==> config.mk <==
export PLATFORM = ihp-sg13g2
export DESIGN_NAME = lda_cmd_scheduler
export DESIGN_NICKNAME = d
export VERILOG_FILES = /design/src/rtl/lda_cmd_scheduler.sv
export SDC_FILE = /design/constraint.sdc
export NUM_CORES = 1
export LEC_CHECK = 0
export BUFFER_PORTS_ARGS = -buffer_cell sg13g2_buf_2
export CAP_MARGIN = 20
export CORE_MARGIN = 30
export CORE_UTILIZATION = 55
export CTS_CLUSTER_SIZE = 4
export DETAILED_ROUTE_END_ITERATION = 12
export HOLD_SLACK_MARGIN = 0.06
export PLACE_DENSITY = 0.76
export SETUP_SLACK_MARGIN = 0.15
export SLEW_MARGIN = 40
export SYNTH_ARGS = -nofsm -noshare
export SYNTH_HDL_FRONTEND = slang
export SYNTH_SLANG_ARGS = --single-unit
==> constraint.sdc <==
create_clock -name clk -period 2.2 [get_ports clk]
set_clock_uncertainty 0.1 [all_clocks]
set_input_delay 0.44 -clock clk [delete_from_list [all_inputs] [get_ports clk]]
set_output_delay 0.44 -clock clk [all_outputs]
set_load 0.05 [all_outputs]
==> src/rtl/lda_cmd_scheduler.sv <==
// Command scheduler: queues line/clear commands in a small FIFO and executes them in order,
// handing lines to the line datapath and sweeping the canvas itself for clears.
module lda_cmd_scheduler #(
    parameter int DEPTH = 4,
    parameter int W     = 336,
    parameter int H     = 210,
    parameter int XW    = 9,
    parameter int YW    = 8,
    parameter int CW    = 3
) (
    input  logic                   clk,
    input  logic                   reset,
    input  logic                   i_cmd_valid,
    output logic                   o_cmd_ready,
    input  logic                   i_cmd_clear,
    input  logic [XW-1:0]          i_cmd_x0,
    input  logic [XW-1:0]          i_cmd_x1,
    input  logic [YW-1:0]          i_cmd_y0,
    input  logic [YW-1:0]          i_cmd_y1,
    input  logic [CW-1:0]          i_cmd_color,
    output logic                   o_line_start,
    output logic [XW-1:0]          o_line_x0,
    output logic [XW-1:0]          o_line_x1,
    output logic [YW-1:0]          o_line_y0,
    output logic [YW-1:0]          o_line_y1,
    output logic [CW-1:0]          o_line_color,
    input  logic                   i_line_done,
    output logic                   o_pix_sel,
    output logic                   o_clr_plot,
    output logic [XW-1:0]          o_clr_x,
    output logic [YW-1:0]          o_clr_y,
    output logic [CW-1:0]          o_clr_color,
    output logic                   o_cmd_done,
    output logic                   o_busy,
    output logic [$clog2(DEPTH):0] o_count
);
    localparam int PW   = $clog2(DEPTH);
    localparam int CNTW = PW + 1;
    localparam int EW   = 1 + 2 * XW + 2 * YW + CW;
    localparam logic [CNTW-1:0] DEPTH_C = CNTW'(DEPTH);
    localparam logic [XW-1:0]   X_LAST  = XW'(W - 1);
    localparam logic [YW-1:0]   Y_LAST  = YW'(H - 1);

    typedef enum logic [2:0] {
        S_IDLE,
        S_DISPATCH,
        S_DRAW,
        S_CLEAR,
        S_FINISH
    } state_t;

    state_t state_reg, state_next;

    logic [EW-1:0]   mem [DEPTH];
    logic [PW-1:0]   wr_ptr_reg, rd_ptr_reg;
    logic [CNTW-1:0] count_reg;
    logic            push, pop;
    logic [EW-1:0]   head;

    logic            cur_clear_reg;
    logic [XW-1:0]   cur_x0_reg, cur_x1_reg;
    logic [YW-1:0]   cur_y0_reg, cur_y1_reg;
    logic [CW-1:0]   cur_color_reg;
    logic [XW-1:0]   sweep_x_reg;
    logic [YW-1:0]   sweep_y_reg;
    logic            sweep_last;

    // Ready looks only at the registered count, so a full FIFO refuses a push even while popping.
    assign o_cmd_ready = (count_reg < DEPTH_C);
    assign push        = i_cmd_valid & o_cmd_ready;
    assign pop         = (state_reg == S_IDLE) && (count_reg != '0);
    assign head        = mem[rd_ptr_reg];
    assign sweep_last  = (sweep_x_reg == X_LAST) && (sweep_y_reg == Y_LAST);

    always_ff @(posedge clk) begin
        if (push) begin
            mem[wr_ptr_reg] <= {i_cmd_clear, i_cmd_x0, i_cmd_y0, i_cmd_x1, i_cmd_y1, i_cmd_color};
        end
    end

    always_ff @(posedge clk or posedge reset) begin
        if (reset) begin
            wr_ptr_reg <= '0;
            rd_ptr_reg <= '0;
            count_reg  <= '0;
        end else begin
            if (push) wr_ptr_reg <= wr_ptr_reg + 1'b1;
            if (pop)  rd_ptr_reg <= rd_ptr_reg + 1'b1;
            case ({push, pop})
                2'b10:   count_reg <= count_reg + CNTW'(1);
                2'b01:   count_reg <= count_reg - CNTW'(1);
                default: count_reg <= count_reg;
            endcase
        end
    end

    always_ff @(posedge clk or posedge reset) begin
        if (reset) begin
            state_reg <= S_IDLE;
        end else begin
            state_reg <= state_next;
        end
    end

    always_comb begin
        state_next = state_reg;
        case (state_reg)
            S_IDLE:     if (count_reg != '0) state_next = S_DISPATCH;
            S_DISPATCH: state_next = cur_clear_reg ? S_CLEAR : S_DRAW;
            S_DRAW:     if (i_line_done) state_next = S_FINISH;
            S_CLEAR:    if (sweep_last) state_next = S_FINISH;
            S_FINISH:   state_next = S_IDLE;
            default:    state_next = S_IDLE;
        endcase
    end

    always_ff @(posedge clk or posedge reset) begin
        if (reset) begin
            cur_clear_reg <= 1'b0;
            cur_x0_reg    <= '0;
            cur_y0_reg    <= '0;
            cur_x1_reg    <= '0;
            cur_y1_reg    <= '0;
            cur_color_reg <= '0;
            sweep_x_reg   <= '0;
            sweep_y_reg   <= '0;
        end else begin
            if (pop) begin
                {cur_clear_reg, cur_x0_reg, cur_y0_reg, cur_x1_reg, cur_y1_reg, cur_color_reg} <= head;
            end
            if (state_reg == S_DISPATCH) begin
                sweep_x_reg <= '0;
                sweep_y_reg <= '0;
            end else if (state_reg == S_CLEAR) begin
                // Raster order, x fastest; the counter parks at (0,0) after the last plot.
                if (sweep_x_reg == X_LAST) begin
                    sweep_x_reg <= '0;
                    sweep_y_reg <= sweep_last ? '0 : sweep_y_reg + 1'b1;
                end else begin
                    sweep_x_reg <= sweep_x_reg + 1'b1;
                end
            end
        end
    end

    assign o_line_start = (state_reg == S_DISPATCH) && !cur_clear_reg;
    assign o_line_x0    = cur_x0_reg;
    assign o_line_x1    = cur_x1_reg;
    assign o_line_y0    = cur_y0_reg;
    assign o_line_y1    = cur_y1_reg;
    assign o_line_color = cur_color_reg;
    assign o_pix_sel    = (state_reg == S_CLEAR);
    assign o_clr_plot   = (state_reg == S_CLEAR);
    assign o_clr_x      = sweep_x_reg;
    assign o_clr_y      = sweep_y_reg;
    assign o_clr_color  = cur_color_reg;
    assign o_cmd_done   = (state_reg == S_FINISH);
    assign o_busy       = (state_reg != S_IDLE) || (count_reg != '0);
    assign o_count      = count_reg;

endmodule

==> results.md, run 1 <==
* Outcome: finished, final reports clean
* Slew HR at 0.850
* Hold buffers post-CTS at 0
* Antenna viol nets, final at 0
* Min Clock Period, post-route at approximately 1.8 ns
* Min-Delay Path Class: reg -> reg
* Cell Area, Synth at 17,300 um2
* TritonCTS sink count at ~220
* Crit start category: register
* LEAKAGE at 739 nW
* Data arrival time of the critical path at 1.31 ns
* Max Fanout on Critical Path at 7
* H-tree Lvls at 3
* Setup bufs post-CTS at 0
* Power per cell area at 825 nW/um2
* RSZ-0062 raised after global routing: false
* Gr ovfl total at 0
* Placeable core area at 30,800 um2
* Final Hold Viols at 0
* # Taps at 0
* # port buffers at 107
* Router iterations before antenna repair at 4
* Post-cts sizing count at 0
* Row cnt at between 40 and 50
* Post-route cell area at roughly 22,000 um2
* Final Slew Violations at 0
* Post-synthesis cell type count at 36
* Yosys reg bits at 217
* Most flops, register: mem
* Setup CP Type: reg -> out
* Max Root-Sink Buffers at 3
* Data required time of the critical path at 1.66 ns
* Max incr delay on CP at 0.24 ns
* # nets final at 998
* Num CTS Buffers at 64
* DR iter-0 viols at 239
* Area contributors post-synth: dfrbpq_1 (61%), mux2_1 (20%), mux4_1 (8.4%)
* First-pass GRT wire length at 47,300 um
* Die Ht at between 200 and 250 um
* Setup_tns at 0 ns
* Top_reg_cell synth: dfrbpq_1
* Largest net degree at the start of global routing at 9
* Max-Cap Viols at 0
* CTS tree: done
* Max-fanout violation count at 0
* Yosys top cell by area: dfrbpq_1
* Gp weighted congestion at 0.544
* Tcrit/Tclk final at 0.841
* Post-DP Area at 19,400 um2
* Max reg flops at 152
* VDD IR max at between 7 and 8 mV
* DRC viols at 0
* Cell breakdown of the critical path: nand2b_1, buf_1, nor2_1, buf_2
* Initial Util at 0.562
* Via count at 5,681
* CP endpoint kind: output port
* Chip width at between 200 and 250 um
* Yosys warns at 1
* Vias in the first global route at 6,363
* Antenna violations before repair at 0
* Worst slew pin tran at 0.377 ns
* Share of cells above drive strength 1 at 0.215
* Clk Latency, worst-skew pair at 0.33 ns
* Most frequent cells in the layout: dfrbpq_1 (217), mux2_1 (190), tiehi (152), buf_2 (118), buf_16 (56)
* Die area at 56,400 um2
* Hpwl dp at 22,900 um
* Area growth syn-to-layout at 28.0%
* Syn_area_per_cell at 28.2 um2
* FMAX at 541 MHz
* Post-Syn Instances at 615
* Seq/Total Area, Yosys at 0.614
* Slowest CP cell: nor2_1
* Most common cell after layout, fill and taps aside: dfrbpq_1
* Top Ports at 108
* Routed WL at 31,300 um
* WL/cell at ~33 um
* GRT Overall Usage at 0.0740
* Vias/cell at 5.94
* Final setup vio count at 0
* Post-synth top area share at 0.614
* ANT cells at 0
* Clk root buf: buf_8
* Worst-path clk slew at roughly 0.020 ns
## path summary, 6_finish.rpt
path,from,to,slack (ns),depth (start not counted)
max reg2reg,state_reg[0],o_line_y0[1],0.54,6
min in group asynchronous,reset,o_line_y1[2],0.45,2
max in group asynchronous,reset,o_clr_x[0],1.13,5
min,mem[3][25],mem[3][25],0.21,1
max,state_reg[0],o_pix_sel,0.35,4
min reg2reg,mem[3][25],mem[3][25],0.21,1
## where the power goes
group	internal, mW	switching, mW
combinational	2.35	1.94
clock	3.96	1.49
sequential	7.83	0.705
## per-layer routing
metal   routed length [um]  global-route usage
Metal5                   0                   0
Metal2               17300               0.186
Metal4                 126                   0
Metal3               13900               0.117
## cell families (layout without fill, tap and decap cells)
family | after synthesis | after routing | share of synthesized area
compound gates | 32 | 32 | 0.0192
xor+xnor | 11 | 11 | 0.00922
buf+inv | 50 | 241 | 0.0325
flops | 217 | 217 | 0.614
mux | 229 | 229 | 0.284
other cells | 1 | 152 | 0.000419
simple gates | 75 | 75 | 0.0408
## worst max-delay path: cells and delay by family (launching register included)
kind / cells / cell delay (ns)
simple gates: 2 / 0.37
buf+inv: 2 / 0.38
flops: 1 / 0.23
## through the flow
| step | power, mW | worst slack (ns) | hold slack, ns | util | std cells |
|---|---|---|---|---|---|
| after floorplan | 11.8 | 0.315 | 0.197 | - | 766 |
| after global placement | 12.7 | 0.418 | 0.207 | 0.630 | 890 |
| after detailed placement | 12.9 | 0.401 | 0.209 | 0.630 | 890 |
| after CTS | 18.4 | 0.354 | 0.208 | 0.720 | 957 |
| after global routing | 18.9 | 0.242 | 0.201 | 0.720 | 957 |
| final | 18.3 | 0.350 | 0.214 | 0.720 | 957 |
## cell type report
class	instances	area, um2
sequential	217	10600
tie	152	1100
timing repair buffer	163	1490
clock buffer	65	2750
multi-input combinational	347	6110
clock inverter	2	12.7
fill	1208	8640
inverter	11	59.9
## cell usage after synthesis (2+ instances only)
cell and n:
inv_1 11, nand3_1 9, nand2_1 13, a22oi_1 4
and3_1 2, nand2b_1 10, a21oi_2 5, and2_1 2
buf_8 8, nor3_2 3, nand3b_1 2, nor4_1 3
a21o_1 2, mux2_1 190, nor2_2 2, nor2_1 14
xnor2_1 7, nor3_1 4, a21oi_1 6, nor2b_1 2
buf_2 12, mux4_1 38, or3_1 3, xor2_1 4
o21ai_1 15, buf_4 4, and4_1 2, dfrbpq_1 217
buf_1 14
Note: power is estimated with default switching activity, not from simulation.
==> inputs of run 2 (changes only) <==
==> constraint.sdc (replaced) <==
create_clock -name clk -period 1.8 [get_ports clk]
set_clock_uncertainty 0.1 [all_clocks]
set_input_delay 0.36 -clock clk [delete_from_list [all_inputs] [get_ports clk]]
set_output_delay 0.36 -clock clk [all_outputs]
set_load 0.05 [all_outputs]
==> run 2 against run 1 <==
  * Register-to-register slack worse by 0.26 ns
  * Highest routed layer unchanged
  * Non-clock buffer count is 4 higher
  * First-iteration DRC count is 0.42% lower
  * Critical path type unchanged
  * Critical endpoint is now o_line_start
  * Clock power is 22% higher
  * Combinational power is 22% higher
  * Die area stayed put
  * Sequential power is 22% higher
  * Sequential cell count stayed put
  * Sequential share of layout area hardly changed
==> results.md, run 2 (synthesis results as in run 1) <==
* Outcome: finished, final reports clean
* Power per cell area at 1010 nW/um2 (+22%)
* Final non-filler cell total at 961 (+0.42%)
* Worst-path clk slew at 0.02 ns (about the same)
* Gp weighted congestion at 0.558 (+2.6%)
* Final setup vio count at 0 (unchanged)
* Antenna viol nets, final at 0 (unchanged)
* Clk Latency, worst-skew pair at 0.32 ns (about the same)
* Post-layout util at 0.720 (about the same)
* Hold_ws at 0.154 ns (-0.0600 ns)
* WHS Path Cells at 2 (+1)
* Slowest CP cell: dfrbpq_1
* # port buffers at 107 (unchanged)
* CTS tree: done
* GRT Overall Usage at 0.0736 (-0.000329)
* Row cnt at 46 (unchanged)
* Placeable core area at 30,800 um2 (unchanged)
* Most frequent cells in the layout: dfrbpq_1 (217), mux2_1 (190), tiehi (152), buf_2 (127), buf_16 (56)
* Min Clock Period, post-route at ~1.6 ns
* CP top delay family: simple AND/OR/NAND/NOR gates
* RSZ-0062 raised after global routing: true
* Hold buffers post-CTS at 0 (unchanged)
* R2R cell count at 6 (unchanged)
* Most flops, register: mem
* Vias/cell at 5.94 (about the same)
* DR iter-0 viols at 238 (-0.42%)
* Worst slew pin tran at 0.405 ns (+0.0288 ns)
* Share of cells above drive strength 1 at 0.224 (+0.00847)
* ANT cells at 0 (unchanged)
* CP Depth at 4 (unchanged)
* Setup_tns at 0 ns (unchanged)
* Chip width at 237 um (unchanged)
* Min-Delay Path Class: in -> reg
* Dpl cells at 892 (+0.22%)
* Gr ovfl total at 0 (unchanged)
* First-pass GRT wire length at 47,200 um (-0.26%)
* Initial Util at 0.562 (unchanged)
* Max reg flops at 152 (unchanged)
* Max-fanout violation count at 0 (unchanged)
* Routed WL at 31,200 um (-0.22%)
* Tcrit/Tclk final at 0.868
* Max Fanout on Critical Path at 6 (-1)
* # Taps at 0 (unchanged)
* Max-Cap Viols at 0 (unchanged)
* TritonCTS sink count at 217 (unchanged)
* Max Root-Sink Buffers at 3 (unchanged)
* # nets final at 1,002 (+0.40%)
* Fillers at 1,183 (-2.1%)
* Antenna violations before repair at 0 (unchanged)
* Router iterations before antenna repair at 4 (unchanged)
* Data arrival time of the critical path at 1.10 ns (-0.21 ns)
* DRC viols at 0 (unchanged)
* Slew HR at 0.838 (-0.0115)
* Setup WS pre-CTS at 0.146 ns (-0.255 ns)
* WL/cell at 32.5 um (-0.64%)
* Setup CP Type: reg -> out
* Hpwl dp at 23,100 um (+0.85%)
* Final Slew Violations at 0 (unchanged)
* FMAX at 640 MHz
* Die area at 56,400 um2 (unchanged)
* Final Hold Viols at 0 (unchanged)
* LEAKAGE at 744 nW (+0.72%)
* Data required time of the critical path at 1.34 ns (-0.32 ns)
* Die Ht at 237 um (unchanged)
* Clk root buf: buf_8
* Worst path bufs/invs at 1 (-1)
* Setup ws final at 0.238 ns (-0.112 ns)
* Most common cell after layout, fill and taps aside: dfrbpq_1
* Post-route cell area at 22,200 um2 (about the same)
* Vias in the first global route at 6,370 (+0.11%)
* Top Ports at 108 (unchanged)
* Num CTS Buffers at 64 (unchanged)
* Via count at 5,704 (+0.40%)
* CP endpoint kind: output port
* Total Power at 22.3 mW (+22%)
* Area growth syn-to-layout at 28.1% (about the same)
* Max incr delay on CP at 0.24 ns (about the same)
* Cell breakdown of the critical path: nand2b_1, nand2b_2, nor2_1, buf_2
* Post-DP Area at 19,400 um2 (-0.11%)
* H-tree Lvls at 3 (unchanged)
* VDD IR max at 7.68 mV (+7.1%)
* Largest net degree at the start of global routing at 9 (unchanged)
* Crit start category: register
[run 2: changes by cell type in the layout (fill, tap and decap cells not counted), sizes merged]
cell / previous run / this run
buf: 228 / 232
[run 2: metal layers]
metal,vias up,wire (um),track usage,share of wire
Metal1,3003,-,-,-
Metal2,2620,16900,0.185,0.54
Metal3,81,13900,0.117,0.45
Metal4,0,475,0,0.015
Metal5,-,0,0,0
[run 2: power breakdown]
group | switching (mW) | internal, mW
Clock | 1.80 | 4.84
Sequential | 0.865 | 9.57
Combinational | 2.38 | 2.85
Total | 5.04 | 17.3
[run 2: final cells by class]
type / count / area (um2) / area share
sequential: 217 / 10600 / 0.479
multi-input combinational: 347 / 6140 / 0.277
clock buffer: 65 / 2750 / 0.124
timing repair buffer: 167 / 1480 / 0.0667
tie: 152 / 1100 / 0.0497
inverter: 11 / 61.7 / 0.00278
clock inverter: 2 / 12.7 / 0.000573
[run 2: repair_timing]
action                                  4_1_cts  5_1_grt
setup buffers                                 2        0
endpoints found under the setup margin        4        2
gates resized for setup                       2        2
endpoints found under the hold margin         0        0
[run 2: worst paths after layout]
kind                         startpoint      endpoint  slack [ns]
max                        state_reg[0]  o_line_start        0.24
min                         i_cmd_y1[4]     mem[0][7]        0.15
max reg2reg                state_reg[0]  o_line_x0[4]        0.28
min reg2reg                o_line_y1[7]  o_line_y1[7]        0.21
max in group asynchronous         reset  o_line_x1[7]        0.91
min in group asynchronous         reset    o_clr_x[0]        0.19
==> inputs of run 3 (changes only) <==
--- a/config.mk
+++ b/config.mk
@@ -8,11 +8,11 @@
 export BUFFER_PORTS_ARGS = -buffer_cell sg13g2_buf_2
 export CAP_MARGIN = 20
 export CORE_MARGIN = 30
-export CORE_UTILIZATION = 55
+export CORE_UTILIZATION = 54
 export CTS_CLUSTER_SIZE = 4
 export DETAILED_ROUTE_END_ITERATION = 12
 export HOLD_SLACK_MARGIN = 0.06
-export PLACE_DENSITY = 0.76
+export PLACE_DENSITY = 0.75
 export SETUP_SLACK_MARGIN = 0.15
 export SLEW_MARGIN = 40
 export SYNTH_ARGS = -nofsm -noshare
==> run 3 against run 2 <==
  * Final cell count up 0.42%
  * Clock power about the same
  * Via count up 0.30%
  * Critical path depth down 1
  * First-iteration DRC count down 15%
  * Routed wire length down 1.4%
  * Maximum frequency about the same
  * Sequential share of layout area down 0.21 points
  * Design area up 0.44%
  * Total power about the same
  * Sequential cell count unchanged
  * Global-route usage down 0.26 points
  * Critical path type unchanged
==> results.md, run 3 (synthesis results as in run 1) <==
* Outcome: finished, final reports clean
* Final setup vio count at 0 (unchanged)
* First-pass GRT wire length at 47,100 um (-0.21%)
* Hold Path End: mem[2][17]
* DR iter-0 viols at 202 (-15%)
* Antenna viol nets, final at 0 (unchanged)
* GRT Overall Usage at 0.0711 (-0.00258)
* Max-fanout violation count at 0 (unchanged)
* LEAKAGE at 799 nW (+7.4%)
* Min-delay src: i_cmd_x1[6]
* VDD IR max at 10.3 mV (+34%)
* CP top delay family: simple AND/OR/NAND/NOR gates
* Share of cells above drive strength 1 at 0.223 (-0.000927)
* ANT cells at 0 (unchanged)
* DRC viols at 0 (unchanged)
* Max reg flops at 152 (unchanged)
* # Taps at 0 (unchanged)
* Final Slew Violations at 0 (unchanged)
* Max Root-Sink Buffers at 3 (unchanged)
* WL/cell at 31.9 um (-1.9%)
* Largest net degree at the start of global routing at 9 (unchanged)
* Num CTS Buffers at 64 (unchanged)
* Slowest CP cell: nor3_1
* Router iterations before antenna repair at 4 (unchanged)
* TritonCTS sink count at 217 (unchanged)
* Via count at 5,721 (+0.30%)
* Setup CP Type: reg -> out
* Vias/cell at 5.93 (-0.12%)
* Slew HR at 0.863 (+0.0251)
* Reg2reg end: o_clr_y[3]
* Chip width at 239 um (+0.69%)
* Area growth syn-to-layout at 28.7%
* Gp weighted congestion at 0.544 (-2.6%)
* Worst slew pin tran at 0.343 ns (-0.0630 ns)
* # port buffers at 107 (unchanged)
* Clk Latency, worst-skew pair at 0.33 ns (about the same)
* Final Hold Viols at 0 (unchanged)
* Row cnt at 47 (+2.2%)
* # nets final at 1,006 (+0.40%)
* FMAX at 640 MHz (about the same)
* RSZ-0062 raised after global routing: false
* Max incr delay on CP at 0.26 ns (+0.02 ns)
* Most common cell after layout, fill and taps aside: dfrbpq_1
* Worst path bufs/invs at 1 (unchanged)
* Gr ovfl total at 0 (unchanged)
* Data required time of the critical path at 1.34 ns (about the same)
* WHS Path Cells at 2 (unchanged)
* Min Clock Period, post-route at 1.56 ns (+0.00149 ns)
* Data arrival time of the critical path at 1.10 ns (about the same)
* CTS tree: done
* Antenna violations before repair at 0 (unchanged)
* Min-Delay Path Class: in -> reg
* Hold buffers post-CTS at 0 (unchanged)
* Hold_ws at 0.151 ns (-0.00358 ns)
* Reg2Reg Launch Point: state_reg[0]
* Hpwl dp at 23,000 um (-0.39%)
* CP endpoint kind: output port
* Vias in the first global route at 6,297 (-1.1%)
* Die area at 57,100 um2 (+1.4%)
* Top Ports at 108 (unchanged)
* Max Fanout on Critical Path at 6 (unchanged)
* R2R cell count at 8 (+2)
* Die Ht at 239 um (+0.69%)
* Setup_tns at 0 ns (unchanged)
* Cell breakdown of the critical path: nor3_1, nand2_1, buf_2
* Crit start category: register
* Initial Util at 0.546 (-0.0164)
* Max-Cap Viols at 0 (unchanged)
* Fillers at 1,247 (+5.4%)
* Routed WL at 30,800 um (-1.4%)
* Most frequent cells in the layout: dfrbpq_1 (217), mux2_1 (190), tiehi (152), buf_2 (119), buf_16 (56)
* Power per cell area at 1000 nW/um2 (-0.36%)
* Most flops, register: mem
* Clk root buf: buf_8
* Worst-path clk slew at 0.02 ns (about the same)
* Placeable core area at 31,700 um2 (+3.0%)
* Reg2reg setup slack at 0.33 ns (+0.05 ns)
* Tcrit/Tclk final at 0.868 (about the same)
* H-tree Lvls at 3 (unchanged)
* Total Power at 22.3 mW (about the same)
run 3: cell count changes in the layout (fill, tap and decap cells not counted), sizes merged:
cell,before,now
buf,232,236
run 3: area by class of cell:
type,instances,area (um2),share of cell area
tie,152,1100,0.0495
inverter,11,61.7,0.00277
clock buffer,65,2750,0.124
clock inverter,2,12.7,0.000570
timing repair buffer,171,1600,0.0719
sequential,217,10600,0.477
multi-input combinational,347,6120,0.275
run 3: metal layers:
layer,vias up,global-route usage,wire (um)
Metal5,-,0,1
Metal4,2,0.000754,623
Metal3,83,0.114,13600
Metal2,2621,0.176,16600
Metal1,3015,-,-
run 3: stage by stage:
step           area [um2]  std cells  utilization  setup WS (ns)
2_1_floorplan       18400        766            -          0.235
3_3_place_gp        19500        895        0.614          0.207
3_5_place_dp        19500        895        0.614          0.148
4_1_cts             22300        964        0.702          0.214
5_1_grt             22300        965        0.702          0.153
6_report            22300        965        0.702          0.237
run 3: report_power, final:
part | internal [mW] | total [mW] | switching (mW)
clock | 4.84 | 6.66 | 1.82
combinational | 2.89 | 5.26 | 2.38
sequential | 9.57 | 10.4 | 0.831
total | 17.3 | 22.3 | 5.03
run 3: worst max-delay path by stage:
| stage | start | end | slack, ns | cells past startpoint |
|---|---|---|---|---|
| CTS | state_reg[0] | o_pix_sel | 0.21 | 4 |
| finish | state_reg[0] | o_busy | 0.24 | 3 |
| detailed placement | i_cmd_valid | mem[3][25] | 0.15 | 6 |
| floorplan | state_reg[0] | o_pix_sel | 0.23 | 4 |
| global placement | i_cmd_valid | mem[3][17] | 0.21 | 6 |
| global route | state_reg[0] | o_line_start | 0.15 | 5 |
run 3: timing repair:
item	in CTS	in global routing
setup buffers	2	1
setup endpoints to repair	2	2
pin swaps	0	1
resized for setup	3	0
